$ cat src/rtl/craps_pkg.sv
// Shared widths, FSM encoding and sum constants for the craps dice path.
package craps_pkg;

  localparam int DIE_W = 3;
  localparam int SUM_W = 4;

  typedef enum logic [1:0] {
    ST_IDLE   = 2'd0,
    ST_DRAW_A = 2'd1,
    ST_DRAW_B = 2'd2,
    ST_DONE   = 2'd3
  } state_t;

  localparam logic [SUM_W-1:0] SUM_TWO    = 4'd2;
  localparam logic [SUM_W-1:0] SUM_THREE  = 4'd3;
  localparam logic [SUM_W-1:0] SUM_SEVEN  = 4'd7;
  localparam logic [SUM_W-1:0] SUM_ELEVEN = 4'd11;
  localparam logic [SUM_W-1:0] SUM_TWELVE = 4'd12;

endpackage

$ cat src/rtl/die_sampler.sv
// Maps one random byte to a die face: low 3 bits 1..6 are taken as-is, 0/7 are
// rejected unless this is the last allowed draw, where 0 -> 1 and 7 -> 2. Combinational.
module die_sampler
  import craps_pkg::*;
(
  input  logic [7:0]       rnd_byte,
  input  logic             last_draw,
  output logic             accept,
  output logic [DIE_W-1:0] die_val
);

  logic [2:0] c;
  logic       unused_hi;

  assign c         = rnd_byte[2:0];
  assign unused_hi = ^rnd_byte[7:3];

  always_comb begin
    accept  = 1'b0;
    die_val = '0;
    if (c != 3'd0 && c != 3'd7) begin
      accept  = 1'b1;
      die_val = c;
    end else if (last_draw) begin
      accept  = 1'b1;
      die_val = (c == 3'd0) ? 3'd1 : 3'd2;
    end
  end

endmodule

$ cat src/rtl/dice_roll_unit.sv
// Rolls two dice from the LFSR byte stream; roll_done 3+ cycles after roll_start.
// Stalls with rnd_req held high while rnd_valid is low; roll_start ignored while busy.
module dice_roll_unit
  import craps_pkg::*;
#(
  parameter int MAX_DRAWS = 16
) (
  input  logic             clock,
  input  logic             reset,
  input  logic             roll_start,
  input  logic             rnd_valid,
  input  logic [7:0]       rnd_data,
  output logic             rnd_req,
  output logic             busy,
  output logic [DIE_W-1:0] die_a,
  output logic [DIE_W-1:0] die_b,
  output logic [SUM_W-1:0] sum,
  output logic             natural,
  output logic             craps,
  output logic             roll_done
);

  localparam logic [7:0] LAST_IDX = 8'(MAX_DRAWS - 1);

  state_t           state;
  logic [7:0]       draw_cnt;
  logic [DIE_W-1:0] shadow_a;
  logic             last_draw;
  logic             accept;
  logic [DIE_W-1:0] die_val;
  logic             take;
  logic [SUM_W-1:0] next_sum;

  assign last_draw = (draw_cnt == LAST_IDX);
  assign take      = rnd_req && rnd_valid;
  assign next_sum  = SUM_W'(shadow_a) + SUM_W'(die_val);

  die_sampler u_sampler (
    .rnd_byte  (rnd_data),
    .last_draw (last_draw),
    .accept    (accept),
    .die_val   (die_val)
  );

  always_ff @(posedge clock or posedge reset) begin
    if (reset) begin
      state     <= ST_IDLE;
      draw_cnt  <= '0;
      shadow_a  <= '0;
      rnd_req   <= 1'b0;
      busy      <= 1'b0;
      die_a     <= '0;
      die_b     <= '0;
      sum       <= '0;
      natural   <= 1'b0;
      craps     <= 1'b0;
      roll_done <= 1'b0;
    end else begin
      roll_done <= 1'b0;
      case (state)
        ST_IDLE: begin
          if (roll_start) begin
            state    <= ST_DRAW_A;
            draw_cnt <= '0;
            rnd_req  <= 1'b1;
            busy     <= 1'b1;
          end
        end
        ST_DRAW_A: begin
          if (take) begin
            if (accept) begin
              shadow_a <= die_val;
              draw_cnt <= '0;
              state    <= ST_DRAW_B;
            end else begin
              draw_cnt <= draw_cnt + 8'd1;
            end
          end
        end
        ST_DRAW_B: begin
          if (take) begin
            if (accept) begin
              // Publish everything on the same edge so the consumer sees a coherent roll.
              die_a     <= shadow_a;
              die_b     <= die_val;
              sum       <= next_sum;
              natural   <= (next_sum == SUM_SEVEN) || (next_sum == SUM_ELEVEN);
              craps     <= (next_sum == SUM_TWO) || (next_sum == SUM_THREE) ||
                           (next_sum == SUM_TWELVE);
              roll_done <= 1'b1;
              rnd_req   <= 1'b0;
              state     <= ST_DONE;
            end else begin
              draw_cnt <= draw_cnt + 8'd1;
            end
          end
        end
        ST_DONE: begin
          busy  <= 1'b0;
          state <= ST_IDLE;
        end
        default: begin
          state   <= ST_IDLE;
          rnd_req <= 1'b0;
          busy    <= 1'b0;
        end
      endcase
    end
  end

endmodule

$ cat config.mk
export PLATFORM = ihp-sg13g2
export DESIGN_NAME = dice_roll_unit
export DESIGN_NICKNAME = d
export VERILOG_FILES = /design/src/rtl/craps_pkg.sv /design/src/rtl/die_sampler.sv /design/src/rtl/dice_roll_unit.sv
export SDC_FILE = /design/constraint.sdc
export NUM_CORES = 1
export LEC_CHECK = 0
export BUFFER_PORTS_ARGS = -buffer_cell sg13g2_buf_4
export CAP_MARGIN = 20
export CORE_MARGIN = 20
export CORE_UTILIZATION = 55
export DETAILED_ROUTE_END_ITERATION = 8
export GPL_ROUTABILITY_DRIVEN = 0
export GPL_TIMING_DRIVEN = 0
export PLACE_DENSITY = 0.8
export SLEW_MARGIN = 30
export SYNTH_ARGS = -nofsm -noshare
export SYNTH_HDL_FRONTEND = slang
export SYNTH_HIERARCHICAL = 1
export SYNTH_SLANG_ARGS = --single-unit
$ cat constraint.sdc
create_clock -name clock -period 4.1 [get_ports clock]
set_input_delay 0.82 -clock clock [delete_from_list [all_inputs] [get_ports clock]]
set_output_delay 0.82 -clock clock [all_outputs]
set_load 0.005 [all_outputs]
==> impl_metrics.csv <==
group,metric,value,unit
clock_network,cts-root-buf,"buf_2",
clock_network,cts_resized,0,
clock_network,cts_setup_buffers,0,
clock_network,path_clk_slew,0.08,ns
placement,place_ws,1.92,ns
worst_setup_path,cp_max_fo,8,
sta,max_freq,508,MHz
route,routed_wirelength,4.44,mm
worst_setup_path,required,4.20,ns
route,routedWlPerCell,24.6,um
floorplan,die_w,110,um
grt,grt_overflow,0,
logic_synthesis,synth_cells,145,
grt,grt_max_degree,9,
pwr,power.density,296,nW/um2
floorplan,die-area,12000,um2
sta,tns,0,ns
worst_hold_path,hp-class,"reg2reg",
clock_network,cts_made_buffers,5,
route,drt-pass1-iter-count,4,
grt,antenna_found_initial,0,
worst_setup_path,startpoint_type,"input pin",
sta,slew_viol_final,0,
finish,n_antenna_cell,0,
logic_synthesis,yosysWarnings,4,
logic_synthesis,synth_seq_area_share,0.514,
sta,slew_headroom,0.840,
grt,grt_pass1_vias,1146,
clock_network,cts_sinks,28,
clock_network,clockBufferDepth,2,
sta,hold_viol,0,
floorplan,ios,27,
floorplan,nWellTaps,0,
sta,setup_ws,2.13,ns
logic_synthesis,ys_ff_latch,28,
pwr,p_leak,104,nW
grt,grt_first_pass_wirelength,7.31,mm
clock_network,cts_tree,"built",
route,vias_per_cell,6.41,
clock_network,insertion_delay,0.21,ns
finish,nNetsFinal,194,
route,dr.first_iter.drc_count,47,
run,drv_cap,0,
route,drtAntennaViolNets,0,
logic_synthesis,netlist.area_leader.share,0.514,
logic_synthesis,synth.most_common_cell,"dfrbpq_1",
floorplan,initial_utilization,0.600,
placement,port_buffers,21,
finish,stdcell_count,180,
logic_synthesis,syn_nets,157,
placement,dp_cells,175,
floorplan,core,4440,um2
worst_setup_path,crit_path_end_kind,"flop",
finish,area_growth_syn_to_layout,15.6,%
logic_synthesis,ys_types,25,
pwr,irDropWorstVdd,1440,uV
clock_network,htreeDepth,2,
worst_setup_path,critical_path_class,"in2reg",
finish,finish.utilization,0.694,
route,drc,0,
logic_synthesis,yosysTopAreaCell,"dfrbpq_1",
route,vias,1154,
sta,fanout_violations,0,
floorplan,rows,17,
clock_network,hold_buffers,0,
finish,layout-drive-gt1-share,0.183,
sta,worstMarginPinSlew,0.402,ns
logic_synthesis,synth_area,2670,um2
sta,rsz0062_at_grt,"no",
placement,dp.final_hpwl,3.44,mm
sta,fin_crit,1.97,ns
sta,period_share,0.480,
worst_setup_path,worstPathArrival,2.07,ns
grt,grt_usage,0.0546,
logic_synthesis,synth_common_cells,"28 x dfrbpq_1, 20 x mux2_1, 12 x a21oi_1, 12 x nor2_1, 11 x o21ai_1",
logic_synthesis,synthFlopType,"dfrbpq_1",
sta,finClkSkew,0.00850,ns
logic_synthesis,synth_area_leaders,"dfrbpq_1 51%, mux2_1 14%, a21oi_1 4.1%",
logic_synthesis,syn-mean-instance-area,18.4,um2
floorplan,die_y,110,um
sta,setup_viol,0,
outcome,outcome,"completed",
-- where the power goes --
part           switching [mW]  internal (mW)
clock                  0.0548         0.0247
sequential             0.0558          0.500
combinational           0.118          0.161
-- kinds of logic (layout without fill, tap and decap cells) --
kind of cell,count (synthesis),count (layout),share of synthesized area
AND/OR/NAND/NOR,52,52,0.178
buffers and inverters,10,45,0.0327
multiplexers,20,20,0.136
AO/OA/AOI/OAI,30,30,0.112
flip-flops,28,28,0.514
XOR/XNOR,5,5,0.0272
-- layer usage --
metal,track usage,routed length (um)
Metal2,0.150,2590
Metal3,0.0780,1750
Metal4,0,102
Metal5,0,0
-- registers in the layout, summed over array words and instances, names as in the netlist --
register,flops
die_a,3
rnd_req,1
draw_cnt,8
natural,1
state,2
shadow_a,3
craps,1
sum,4
die_b,3
busy,1
roll_done,1
-- per-stage QoR --
stage / instance area [um2] / hold WS [ns] / power, mW
3_3_place_gp: 2970 / 0.292 / 0.827
2_1_floorplan: 2670 / 0.278 / 0.718
6_report: 3080 / 0.312 / 0.913
3_5_place_dp: 3040 / 0.298 / 0.846
4_1_cts: 3080 / 0.318 / 0.922
5_1_grt: 3080 / 0.336 / 0.966
-- critical path: stages --
cell     delay, ns
buf_4         0.08
or3_1         0.08
a21o_1        0.15
nand3_1       0.19
nor2_2        0.18
buf_4         0.14
buf_1         0.20
mux2_1        0.22
-- final cells by class --
cell class	count	area, um2
repair buffers	30	370
multi-input cells	107	1210
inverters	6	32.7
flip-flops and latches	28	1370
clock buffers	5	45.4
plain buffers	4	54.4
fillers	206	1360
-- worst paths after layout --
path	from	cells past startpoint	slack, ns	to
hold reg to reg	sum[3]	2	0.31	sum[3]
max in group asynchronous	reset	4	2.86	draw_cnt[4]
min in group asynchronous	reset	4	1.10	draw_cnt[2]
setup reg to reg	draw_cnt[1]	8	2.32	die_a[0]
hold / removal	sum[3]	2	0.31	sum[3]
setup / recovery	rnd_data[1]	8	2.13	die_a[0]
-- cells in the final DEF, fill, tap and decap left out, types with 3 or more instances in the layout --
cell type  count
o21ai_1       11
a21o_1         3
mux2_1        20
nor2b_1        7
and2_1         3
dfrbpq_1      28
buf_2          6
nand3_1        5
nand4_1        3
nand2_1        7
a21oi_1       12
nor2_1        12
xnor2_1        5
and4_1         4
buf_4         22
buf_1         10
nor3_1         4
inv_1          6
No activity file was read; power rests on OpenSTA's default activity.
